File: config.mk
export PLATFORM = asap7
export DESIGN_NAME = grid_mover
export DESIGN_NICKNAME = d
export VERILOG_FILES = /design/src/rtl/grid_mover.sv
export SDC_FILE = /design/constraint.sdc
export NUM_CORES = 1
export LEC_CHECK = 0
export ABC_AREA = 1
export ABC_CLOCK_PERIOD_IN_PS = 1307
export BUFFER_PORTS_ARGS = -buffer_cell BUFx2_ASAP7_75t_R
export CAP_MARGIN = 20
export CORE_UTILIZATION = 57
export CORNER = TC
export CTS_CLUSTER_DIAMETER = 20
export DETAILED_ROUTE_END_ITERATION = 6
export GPL_TIMING_DRIVEN = 0
export PLACE_DENSITY = 0.86
export SYNTH_ARGS = -nofsm -noshare
export SYNTH_HDL_FRONTEND = slang
export SYNTH_SLANG_ARGS = --single-unit
File: constraint.sdc
# times in ps, capacitances in fF
create_clock -name clk -period 1307 [get_ports clk]
set_clock_uncertainty 15 [all_clocks]
set_input_delay 261.4 -clock clk [delete_from_list [all_inputs] [get_ports clk]]
set_output_delay 261.4 -clock clk [all_outputs]
set_load 0.5 [all_outputs]
File: src/rtl/grid_mover.sv
// Player-movement controller for the tile map: button events with auto-repeat,
// map-RAM walkability check over a req/ack read port, then commit or bump.
module grid_mover #(
    parameter int unsigned        GRID_W        = 11,
    parameter int unsigned        GRID_H        = 11,
    parameter int unsigned        COORD_W       = 4,
    parameter int unsigned        ADDR_W        = 19,
    parameter int unsigned        TILE_W        = 16,
    parameter logic [TILE_W-1:0]  SOLID_MASK    = TILE_W'(32'h8000),
    parameter bit                 WRAP          = 1'b0,
    parameter int unsigned        START_X       = 0,
    parameter int unsigned        START_Y       = 0,
    parameter int unsigned        REPEAT_DELAY  = 50_000_000,
    parameter int unsigned        REPEAT_PERIOD = 10_000_000
) (
    input  logic               clk,
    input  logic               rst,
    input  logic [3:0]         btn_n,
    output logic               map_rd_req,
    output logic [ADDR_W-1:0]  map_rd_addr,
    input  logic               map_rd_ack,
    input  logic [TILE_W-1:0]  map_rd_data,
    output logic [COORD_W-1:0] pos_x,
    output logic [COORD_W-1:0] pos_y,
    output logic               moved,
    output logic               bumped,
    output logic               busy
);

    localparam int unsigned EXT_W   = COORD_W + 1;
    localparam int unsigned REP_MAX = (REPEAT_DELAY > REPEAT_PERIOD) ? REPEAT_DELAY : REPEAT_PERIOD;
    localparam int unsigned CNT_W   = $clog2(REP_MAX + 1);

    typedef enum logic [1:0] {S_IDLE, S_READ, S_COMMIT, S_BUMP} state_t;

    state_t             state;
    logic [3:0]         btn_q;
    logic               prev_vld;
    logic [1:0]         prev_dir;
    logic [CNT_W-1:0]   cnt;
    logic               first_rep;
    logic               pend_vld;
    logic [1:0]         pend_dir;
    logic [COORD_W-1:0] tgt_x;
    logic [COORD_W-1:0] tgt_y;

    logic               dir_vld_c;
    logic [1:0]         dir_c;
    logic               new_dir_c;
    logic               rep_hit_c;
    logic               event_c;
    logic               start_c;
    logic [1:0]         go_dir_c;
    logic [EXT_W-1:0]   tx_ext_c;
    logic [EXT_W-1:0]   ty_ext_c;
    logic               off_x_c;
    logic               off_y_c;
    logic               edge_c;
    logic [COORD_W-1:0] tgt_x_c;
    logic [COORD_W-1:0] tgt_y_c;
    logic [ADDR_W-1:0]  addr_c;

    // Active direction is the lowest-index pressed button.
    always_comb begin
        dir_vld_c = 1'b0;
        dir_c     = 2'd0;
        for (int i = 3; i >= 0; i--) begin
            if (!btn_q[i]) begin
                dir_vld_c = 1'b1;
                dir_c     = 2'(i);
            end
        end
        new_dir_c = dir_vld_c && (!prev_vld || (prev_dir != dir_c));
        rep_hit_c = dir_vld_c && !new_dir_c &&
                    (cnt == (first_rep ? CNT_W'(REPEAT_DELAY) : CNT_W'(REPEAT_PERIOD)));
        event_c   = new_dir_c || rep_hit_c;
        start_c   = (state == S_IDLE) && (event_c || pend_vld);
        go_dir_c  = event_c ? dir_c : pend_dir;
    end

    // Target computed one bit wider so that 0-1 shows up as off-map.
    always_comb begin
        tx_ext_c = {1'b0, pos_x};
        ty_ext_c = {1'b0, pos_y};
        case (go_dir_c)
            2'd0: ty_ext_c = ty_ext_c - EXT_W'(1);
            2'd1: ty_ext_c = ty_ext_c + EXT_W'(1);
            2'd2: tx_ext_c = tx_ext_c - EXT_W'(1);
            2'd3: tx_ext_c = tx_ext_c + EXT_W'(1);
        endcase
        off_x_c = tx_ext_c >= EXT_W'(GRID_W);
        off_y_c = ty_ext_c >= EXT_W'(GRID_H);
        tgt_x_c = tx_ext_c[COORD_W-1:0];
        tgt_y_c = ty_ext_c[COORD_W-1:0];
        if (WRAP) begin
            if (off_x_c) tgt_x_c = (go_dir_c == 2'd2) ? COORD_W'(GRID_W - 1) : '0;
            if (off_y_c) tgt_y_c = (go_dir_c == 2'd0) ? COORD_W'(GRID_H - 1) : '0;
        end
        edge_c = !WRAP && (off_x_c || off_y_c);
        addr_c = ADDR_W'(tgt_y_c) * ADDR_W'(GRID_W) + ADDR_W'(tgt_x_c);
    end

    // Button register and hold auto-repeat counter.
    always_ff @(posedge clk or posedge rst) begin
        if (rst) begin
            btn_q     <= 4'hF;
            prev_vld  <= 1'b0;
            prev_dir  <= 2'd0;
            cnt       <= '0;
            first_rep <= 1'b1;
        end else begin
            btn_q    <= btn_n;
            prev_vld <= dir_vld_c;
            prev_dir <= dir_c;
            if (!dir_vld_c) begin
                cnt       <= '0;
                first_rep <= 1'b1;
            end else if (new_dir_c) begin
                cnt       <= CNT_W'(1);
                first_rep <= 1'b1;
            end else if (rep_hit_c) begin
                cnt       <= CNT_W'(1);
                first_rep <= 1'b0;
            end else begin
                cnt <= cnt + CNT_W'(1);
            end
        end
    end

    // Move FSM with registered outputs and one-deep pending slot.
    always_ff @(posedge clk or posedge rst) begin
        if (rst) begin
            state       <= S_IDLE;
            pos_x       <= COORD_W'(START_X);
            pos_y       <= COORD_W'(START_Y);
            tgt_x       <= '0;
            tgt_y       <= '0;
            map_rd_req  <= 1'b0;
            map_rd_addr <= '0;
            moved       <= 1'b0;
            bumped      <= 1'b0;
            busy        <= 1'b0;
            pend_vld    <= 1'b0;
            pend_dir    <= 2'd0;
        end else begin
            moved  <= 1'b0;
            bumped <= 1'b0;
            case (state)
                S_IDLE: begin
                    if (start_c) begin
                        pend_vld <= 1'b0;
                        tgt_x    <= tgt_x_c;
                        tgt_y    <= tgt_y_c;
                        busy     <= 1'b1;
                        if (edge_c) begin
                            state  <= S_BUMP;
                            bumped <= 1'b1;
                        end else begin
                            state       <= S_READ;
                            map_rd_req  <= 1'b1;
                            map_rd_addr <= addr_c;
                        end
                    end
                end
                S_READ: begin
                    if (map_rd_ack) begin
                        map_rd_req <= 1'b0;
                        if ((map_rd_data & SOLID_MASK) != '0) begin
                            state  <= S_BUMP;
                            bumped <= 1'b1;
                        end else begin
                            state <= S_COMMIT;
                            moved <= 1'b1;
                            pos_x <= tgt_x;
                            pos_y <= tgt_y;
                        end
                    end
                end
                S_COMMIT, S_BUMP: begin
                    state <= S_IDLE;
                    busy  <= 1'b0;
                end
            endcase
            if ((state != S_IDLE) && event_c) begin
                pend_vld <= 1'b1;
                pend_dir <= dir_c;
            end
        end
    end

endmodule
==> results of run 1 <==
[registers in the layout, summed over array words and instances, names as in the netlist, 4 cells and up]
register / count
btn_q: 4
cnt: 26
map_rd_addr: 8
pos_x: 4
pos_y: 4
tgt_x: 4
tgt_y: 4
[cell type report]
type                            instances  area (sq um)
Inverter                              100          4.45
Timing Repair Buffer                   29          2.55
Buffer                                 20          1.50
Fill cell                             593          36.7
Clock inverter                          1        0.0729
Multi-Input combinational cell        348          35.9
Sequential cell                        67          25.4
Tap cell                               78          2.27
Clock buffer                           14          1.55
Tie cell                               78          3.41
[kinds of logic (layout without fill, tap and decap cells)]
kind of cell | count (synthesis) | in the layout
compound gates | 109 | 109
xor+xnor | 14 | 14
fa+ha+maj | 6 | 6
buf+inv | 120 | 164
flops | 67 | 67
other cells | 2 | 78
simple gates | 219 | 219
[final timing paths]
kind / startpoint / to / slack, ps / cells after the start
setup / recovery: cnt[21] / map_rd_addr[6] / 526 / 24
hold / removal: map_rd_addr[1] / map_rd_addr[1] / 41 / 1
setup reg to reg: cnt[21] / map_rd_addr[6] / 526 / 24
hold reg to reg: map_rd_addr[1] / map_rd_addr[1] / 41 / 1
max in group asynchronous: rst / tgt_y[0] / 961 / 4
min in group asynchronous: rst / map_rd_addr[7] / 206 / 2
[metal layers]
layer | global-route usage | vias to the layer above
M1 | - | 1814
M2 | 0.202 | 2487
M3 | 0.165 | 209
M4 | 0.0251 | 21
M5 | 0.0230 | 0
M6 | 0 | 0
M7 | 0 | -
[where the power goes]
part / internal (W) / switching, W / leakage [nW]
Clock: 0.0000213 / 0.0000205 / 1.97
Combinational: 0.000134 / 0.000189 / 38.1
Sequential: 0.0000705 / 0.0000119 / 10.8
[cell usage in the layout (no fill, tap or decap), types with 11 or more instances in the layout]
cell type	Yosys	layout
AND2x2	13	13
AND3x1	32	32
AO21x1	32	32
AOI21x1	30	30
BUFx2	17	47
DFFASRHQNx1	67	67
INVx1	96	95
NAND2x1	68	68
NAND3x1	11	11
NOR2x1	69	69
OA21x2	16	16
OAI21x1	28	28
TIEHIx1	1	67
TIELOx1	1	11
[critical path: cells and delay by family (launching register included)]
| family | cells | cell delay (ps) |
|---|---|---|
| AOI/OAI and AO/OA | 8 | 216 |
| buffers and inverters | 4 | 103 |
| DFF | 1 | 82 |
| and+or+nand+nor | 9 | 182 |
| adders and majority gates | 2 | 123 |
| xor gates and xnor gates | 1 | 38 |
[through the flow]
stage / total power [W] / instances / setup slack [ps]
finish: 0.000447 / 735 / 526
global route: 0.000468 / 735 / 486
CTS: 0.000450 / 735 / 525
detailed placement: 0.000408 / 720 / 525
global placement: 0.000402 / 718 / 536
floorplan: 0.000373 / 613 / 582
==> flow_summary.yaml, run 1 <==
worst_setup_path:
  cp_max_fo: 7
  crit_top_cell: "AOI21x1"
  path_cells: "NOR2x1 > AOI21x1 > NOR2x1 > NAND2x1 > NOR2x1 > OAI21x1 > AOI21x1 > OAI21x1 > FAx1 > INVx1 > NAND3x1 > AOI21x1 > OAI21x1 > NAND2x1 > XOR2x2 > FAx1 > INVx1 > NAND2x1 > INVx1 > NOR2x1 > INVx1 > AOI21x1 > NAND2x1 > AOI21x1"
  crit_path_start_kind: "register"
  arrival_ps: 811
  crit_required_ps: 1337
  slowest_delay_ps: 82
  cpMaxStageDelayCell: "DFFASRHQNx1"
  cp-end-kind: "register"
  criticalPathCategory: "reg2reg"
sta:
  hold_slack_ps: 40.8
  finalMaxSlewViolations: 0
  finalSetupViolCount: 0
  fin_tns_setup_ps: 0
  tightest_slew_ps: 115
  hold_viol: 0
  period_share: 0.598
  period_needed_ps: 781
  max_slew_margin: 0.639
  fmax_mhz: 1280
  rsz0062_at_grt: "no"
place:
  place_congestion: 0.540
  place_area_sq_um: 75.4
  portBuffers: 27
  hpwlAfterDp_um: 871
floorplanning:
  fp.dieW_um: 12.9
  coreArea_sq_um: 114
  die_y_um: 12.9
  die-area_sq_um: 165
  start_util: 0.592
  std_cell_rows: 39
  ioPinCount: 54
clock_network:
  numCtsBuffers: 9
  post_cts_resized: 0
  clock_path_buffers: 2
  root_buffer: "BUFx4"
  clock-sinks: 67
  cts_tree: "built"
  clock_latency_ps: 61
  postCtsSetupBuffers: 0
  h-tree-depth: 3
  postCtsHoldBufs: 0
  clkTransAtPathRegs_ps: 21
routing:
  drt_wl_total_mm: 1.07
  drc: 0
  routedWlPerCell_um: 1.46
  wl_m2_um: 417
  drt_iter0_drc: 104
  viasPerCell: 6.16
  ant_nets: 0
  vias: 4531
  dr_wl_m4_um: 115
  route.m3.wl_um: 520
  highest_layer: "M5"
  first_pass_iters: 3
pwr:
  leakagePower_nw: 50.9
  pwr_density_cell_mw_per_mm2: 5800
  ir_worst_vdd_v: 0.00459
logic_synthesis:
  synth_comb_area_leader: "simple AND/OR/NAND/NOR gates"
  yosys_warnings: 1
  synth_compound_area_frac: 0.172
  synth-xor-area-share: 0.0334
  syn_area_per_cell_sq_um: 0.125
  netlist_area_sq_um: 67.3
  synthAdderAreaFrac: 0.0182
  synth_top_area_share: 0.378
  async_flop_share: 1.00
  yosys.cell_count.top_type: "INVx1"
  synth-main-ff-cell: "DFFASRHQNx1"
  synthTopCellsByArea: "DFFASRHQNx1, NOR2x1, NAND2x1"
  yosys-top-cells-count: "INVx1, NOR2x1, NAND2x1"
  yosysSeqAreaShare: 0.378
  synth-simple-area-share: 0.309
  synth.largest_area_cell: "DFFASRHQNx1"
  synthCells: 537
  ys_ff_latch: 67
  ys_types: 32
finish:
  n_antenna_cell: 0
  finalNetCount: 682
  layout-drive-gt1-share: 0.184
  area.growth.synth_to_final_pct: 14.5
  final_area_sq_um: 77.1
  finish.utilization: 0.678
worst_hold_path:
  hold_path_class: "reg2reg"
global_route:
  grt-ovfl-total: 0
  grt_pass1_vias: 4241
  grt_max_degree: 27
  grt_usage: 0.0843
  grt_pass1_wl_mm: 1.86
run_status:
  status: "finished, final reports clean"
flow_run:
  maxCapViolations: 0
Power figures use the tool's default switching activity.
==> run 2, diff against run 1 <==
Settings changed: ABC_CLOCK_PERIOD_IN_PS 1307 to 660, CORE_UTILIZATION 57 to 54.
Clock period 1307 ps to 660 ps, I/O delays scaled along.
==> flow_summary.yaml, run 2 (synthesis gave the netlist of run 1 again) <==
routing:
  ant_nets: 0
  viasPerCell: 6.14
  drt_iter0_drc: 114
  routedWlPerCell_um: 1.56
  drt_wl_total_mm: 1.24
  first_pass_iters: 4
  vias: 4860
  drc: 0
place:
  place_congestion: 0.550
  post-place-cells: 724
  hpwlAfterDp_um: 924
  portBuffers: 27
sta:
  hold_viol: 0
  max_slew_margin: 0.633
  fmax_mhz: 1470
  period_share: 1.03
  rsz0062_at_grt: "yes"
  setup_slack_ps: -20.5
  period_needed_ps: 680
  tightest_slew_ps: 118
  finalMaxSlewViolations: 0
  finalSetupViolCount: 5
worst_setup_path:
  worst-path-buf-inv: 6
  cpMaxStageDelayCell: "DFFASRHQNx1"
  worst-path-stages: 24
  criticalPathCategory: "reg2reg"
  crit_required_ps: 690
  arrival_ps: 710
  reg2regPathDepth: 24
  cp-end-kind: "register"
  cp_max_fo: 5
  path_cells: "BUFx3 > NAND2x2 > NOR2x1 > NAND3x1 > NOR2x1 > NAND2x1 > AOI21x1 > AOI21x1 > BUFx3 > OAI21x1 > FAx1 > INVx1 > BUFx3 > AOI21x1 > OAI21x1 > NAND3x1 > NAND2x1 > XOR2x2 > FAx1 > INVx1 > BUFx6f > FAx1 > NOR2x1 > AO21x1"
  critical_path.top_delay_family: "buffers and inverters"
  slowest_delay_ps: 77
  crit_path_start_kind: "register"
global_route:
  grt_pass1_wl_mm: 2.09
  grt-ovfl-total: 0
  grt_max_degree: 25
  grt_usage: 0.0895
  grt_pass1_vias: 4609
pwr:
  power_frac_comb: 0.746
  intPower_w: 0.000524
  p_seq_frac: 0.164
  ir_worst_vdd_v: 0.0114
  leakagePower_nw: 60.5
  clockPowerShare: 0.090
  swShare: 0.473
  pwr_density_cell_mw_per_mm2: 12000
  finalPower_w: 0.000994
  power.switching_w: 0.000470
floorplanning:
  start_util: 0.546
  die-area_sq_um: 173
  coreArea_sq_um: 123
  std_cell_rows: 41
  ioPinCount: 54
  fp.dieW_um: 13.2
  die_y_um: 13.2
finish:
  reg.largest.list: "cnt x26, map_rd_addr x8"
  largest-register: "cnt"
  largest_register_ffs: 26
  area.growth.synth_to_final_pct: 22.9
  layout_commonest_cell: "INVx1"
  n_antenna_cell: 0
  fin_cells: 791
  most-common-layout-cells: "INVx1, DFFASRHQNx1, TIEHIx1, NOR2x1, NAND2x1"
  layout-drive-gt1-share: 0.257
  finalNetCount: 733
  fillers: 613
worst_hold_path:
  hold_path_class: "reg2reg"
  holdPathStages: 1
clock_network:
  clock_path_buffers: 2
  h-tree-depth: 3
  clock-sinks: 67
  clkTransAtPathRegs_ps: 23
  numCtsBuffers: 9
  cts_tree: "built"
  root_buffer: "BUFx4"
  clock_latency_ps: 62
run_status:
  violations: "setup timing"
  status: "finished with violations"
flow_run:
  maxCapViolations: 0
[run 2: changes by cell type in the layout (fill, tap and decap cells not counted), moves of 2 or more]
cell	previous run	this run
BUFx3	3	49
BUFx6f	0	4
BUFx8	0	2
INVx1	95	91
INVx2	5	9
NAND2x1	68	66
NAND2x2	1	3
NOR2x1	69	66
NOR2x2	3	6
[run 2: final timing paths]
path,to,startpoint,slack [ps]
max in group asynchronous,first_rep,rst,434
setup / recovery,map_rd_addr[3],cnt[11],-20
setup reg to reg,map_rd_addr[3],cnt[11],-20
min in group asynchronous,map_rd_addr[6],rst,73
hold reg to reg,map_rd_addr[1],map_rd_addr[1],41
hold / removal,map_rd_addr[1],map_rd_addr[1],41
[run 2: routing by layer]
layer	track usage	vias to the layer above	wire, um
M5	0.0203	0	18
M1	-	1917	-
M2	0.207	2640	451
M7	0	-	0
M6	0	0	0
M4	0.0191	18	119
M3	0.190	285	648
[run 2: power by group through the flow]
stage	sequential, W	combinational (W)	clock, W
global route	0.000165	0.000777	0.0000937
floorplan	0.000163	0.000574	0
global placement	0.000165	0.000631	0
finish	0.000163	0.000742	0.0000891
detailed placement	0.000166	0.000643	0
CTS	0.000163	0.000692	0.0000900
[run 2: worst register-to-register path, stage by stage (launching register included)]
cell	delay, ps
DFFASRHQNx1	77
BUFx3	31
NAND2x2	10
NOR2x1	13
NAND3x1	19
NOR2x1	17
NAND2x1	24
AOI21x1	16
AOI21x1	19
BUFx3	26
OAI21x1	18
FAx1	33
INVx1	23
BUFx3	25
AOI21x1	13
OAI21x1	17
NAND3x1	21
NAND2x1	17
XOR2x2	39
FAx1	58
INVx1	29
BUFx6f	24
FAx1	47
NOR2x1	15
AO21x1	17
[run 2: final cells by class]
cell class              count  area [sq um]  area share
plain buffers              20          1.74      0.0210
well taps                  82          2.39      0.0289
inverters                 100          4.51      0.0545
flip-flops and latches     67          25.4       0.307
clock inverters             2         0.204     0.00247
repair buffers             80          7.25      0.0877
clock buffers              14          1.62      0.0196
multi-input cells         348          36.1       0.437
tie cells                  78          3.41      0.0413
[run 2: stage by stage]
stage / instance area (sq um) / hold WS [ps] / setup TNS, ps / worst slack [ps] / utilization
detailed placement: 75.7 / 41.9 / -925 / -124 / 0.614
CTS: 80.5 / 41.3 / -30.8 / -12.5 / 0.654
floorplan: 70.7 / 39.8 / -311 / -56.4 / -
global placement: 75.0 / 41.7 / -798 / -108 / 0.609
finish: 82.7 / 40.5 / -77.5 / -20.5 / 0.671
global route: 82.7 / 42.8 / -181 / -39.2 / 0.671
[run 2: repair_timing]
action	4_1_cts	5_1_grt
setup buffers	30	21
hold buffers	0	0
pin swaps	17	24
endpoints found under the setup margin	11	8
resized for setup	9	4
==> run 3, diff against run 2 <==
Settings changed: ABC_CLOCK_PERIOD_IN_PS 660 to 680, CORE_UTILIZATION 54 to 57.
Clock period 660 ps to 680 ps, I/O delays scaled along.
==> flow_summary.yaml, run 3 (synthesis gave the netlist of run 1 again) <==
finish:
  largest-register: "cnt"
  most-common-layout-cells: "INVx1, DFFASRHQNx1, TIEHIx1, NAND2x1, NOR2x1"
  layout_commonest_cell: "INVx1"
  final_area_sq_um: 81.8
  layout-drive-gt1-share: 0.256
  area.growth.synth_to_final_pct: 21.5
  fin_cells: 778
  largest_register_ffs: 26
  finalNetCount: 725
  reg.largest.list: "cnt x26, map_rd_addr x8"
  n_antenna_cell: 0
routing:
  dr_wl_m4_um: 128
  route.m3.wl_um: 611
  drc: 0
  viasPerCell: 6.12
  drt_iter0_drc: 73
  drt_wl_total_mm: 1.19
  routedWlPerCell_um: 1.53
  wl_m2_um: 424
  vias: 4764
  ant_nets: 0
  first_pass_iters: 4
pwr:
  p_seq_frac: 0.164
  pwr_density_cell_mw_per_mm2: 11800
  swShare: 0.480
  intPower_w: 0.000502
  power_frac_comb: 0.751
  clockPowerShare: 0.085
  power.switching_w: 0.000462
  ir_worst_vdd_v: 0.0109
  leakagePower_nw: 58.7
sta:
  fmax_mhz: 1490
  rsz0062_at_grt: "yes"
  finalSetupViolCount: 0
  max_slew_margin: 0.656
  tightest_slew_ps: 110
  hold_viol: 0
  period_needed_ps: 671
  period_share: 0.987
  finalMaxSlewViolations: 0
floorplanning:
  die_y_um: 12.9
  fp.dieW_um: 12.9
  ioPinCount: 54
  die-area_sq_um: 165
  coreArea_sq_um: 114
  start_util: 0.592
  std_cell_rows: 39
global_route:
  grt_max_degree: 30
  grt_usage: 0.0919
  grt_pass1_wl_mm: 2.01
  grt-ovfl-total: 0
  grt_pass1_vias: 4616
worst_setup_path:
  crit_path_start_kind: "register"
  reg2regPathDepth: 23
  crit_top_cell: "NAND2x1"
  cp_max_fo: 10
  r2r_end: "map_rd_addr[1]"
  crit_required_ps: 707
  path_cells: "NOR2x1 > INVx1 > OAI21x1 > NAND2x1 > NOR2x1 > NAND2x1 > AOI21x1 > NOR2x1 > NOR2x2 > NOR2x2 > INVx2 > FAx1 > FAx1 > NAND2x1 > OA21x2 > INVx2 > AO21x1 > NAND2x1 > AND5x2 > NAND2x2 > BUFx6f > OR3x1 > OAI21x1"
  criticalPathCategory: "reg2reg"
  slowest_delay_ps: 77
  cp-end-kind: "register"
  arrival_ps: 698
  cpMaxStageDelayCell: "DFFASRHQNx1"
  crit-reg2reg-launch: "cnt[13]"
  regToRegSetupSlack_ps: 9
run_status:
  status: "finished, final reports clean"
worst_hold_path:
  worstHoldStart: "map_rd_addr[1]"
  holdPathStages: 1
  hold_path_class: "reg2reg"
  min_to: "map_rd_addr[1]"
flow_run:
  maxCapViolations: 0
place:
  hpwlAfterDp_um: 912
  place_area_sq_um: 75.5
  post-place-cells: 720
  portBuffers: 27
  place_congestion: 0.560
clock_network:
  clock_latency_ps: 62
  root_buffer: "BUFx4"
  h-tree-depth: 3
  clock-sinks: 67
  cts_tree: "built"
  clock_path_buffers: 2
  clkTransAtPathRegs_ps: 21
  numCtsBuffers: 9
  postCtsHoldBufs: 0
-- run 3: stage by stage --
stage / hold WS (ps) / setup slack (ps) / util / total power (W) / TNS (ps)
2_1_floorplan: 39.8 / -36.4 / - / 0.000716 / -155
3_3_place_gp: 41.6 / -91.9 / 0.659 / 0.000772 / -612
3_5_place_dp: 42.5 / -106 / 0.664 / 0.000786 / -778
4_1_cts: 42.0 / 0.223 / 0.699 / 0.000895 / 0
5_1_grt: 43.2 / -20.5 / 0.719 / 0.00101 / -89.2
6_report: 41.4 / 8.81 / 0.719 / 0.000964 / 0
-- run 3: critical path: cells and delay by family (launching register included) --
family                   cells  cell delay (ps)
adder cells (fa/ha/maj)      2              106
flip-flops                   1               77
buffers and inverters        4               73
AO/OA/AOI/OAI                5              102
AND/OR/NAND/NOR             12              270
-- run 3: layout make-up --
type	count	area [sq um]
fillers	551	32.0
tie cells	78	3.41
flip-flops and latches	67	25.4
well taps	78	2.27
repair buffers	72	6.43
plain buffers	20	1.62
clock inverters	1	0.0729
inverters	100	4.56
multi-input cells	348	36.4
clock buffers	14	1.62
-- run 3: power by group through the flow --
stage	Sequential [W]	Clock [W]	Combinational, W
global placement	0.000160	0	0.000612
floorplan	0.000158	0	0.000557
detailed placement	0.000161	0	0.000625
CTS	0.000158	0.0000830	0.000653
finish	0.000158	0.0000819	0.000724
global route	0.000160	0.0000870	0.000761
-- run 3: repair_timing --
action	CTS	global route
gates cloned	0	0
setup endpoints to repair	11	8
pin swaps	10	30
gates resized for setup	9	11
setup buffers	23	20
-- run 3: how the worst max path moves through the flow --
stage,from,to,slack [ps],cells after the start
2_1_floorplan,btn_q[0],map_rd_addr[6],-36,24
3_3_place_gp,cnt[21],map_rd_addr[5],-92,22
3_5_place_dp,cnt[8],map_rd_addr[5],-106,23
4_1_cts,btn_q[2],map_rd_addr[6],0.2,27
5_1_grt,cnt[11],map_rd_addr[6],-20,27
6_report,cnt[13],map_rd_addr[1],9,23
-- run 3: layer usage --
metal,part of all wire,vias to the layer above,GRT usage
M7,0,-,0
M4,0.11,24,0.0256
M6,0,0,0
M2,0.36,2582,0.203
M1,-,1900,-
M5,0.019,0,0.0217
M3,0.51,258,0.197
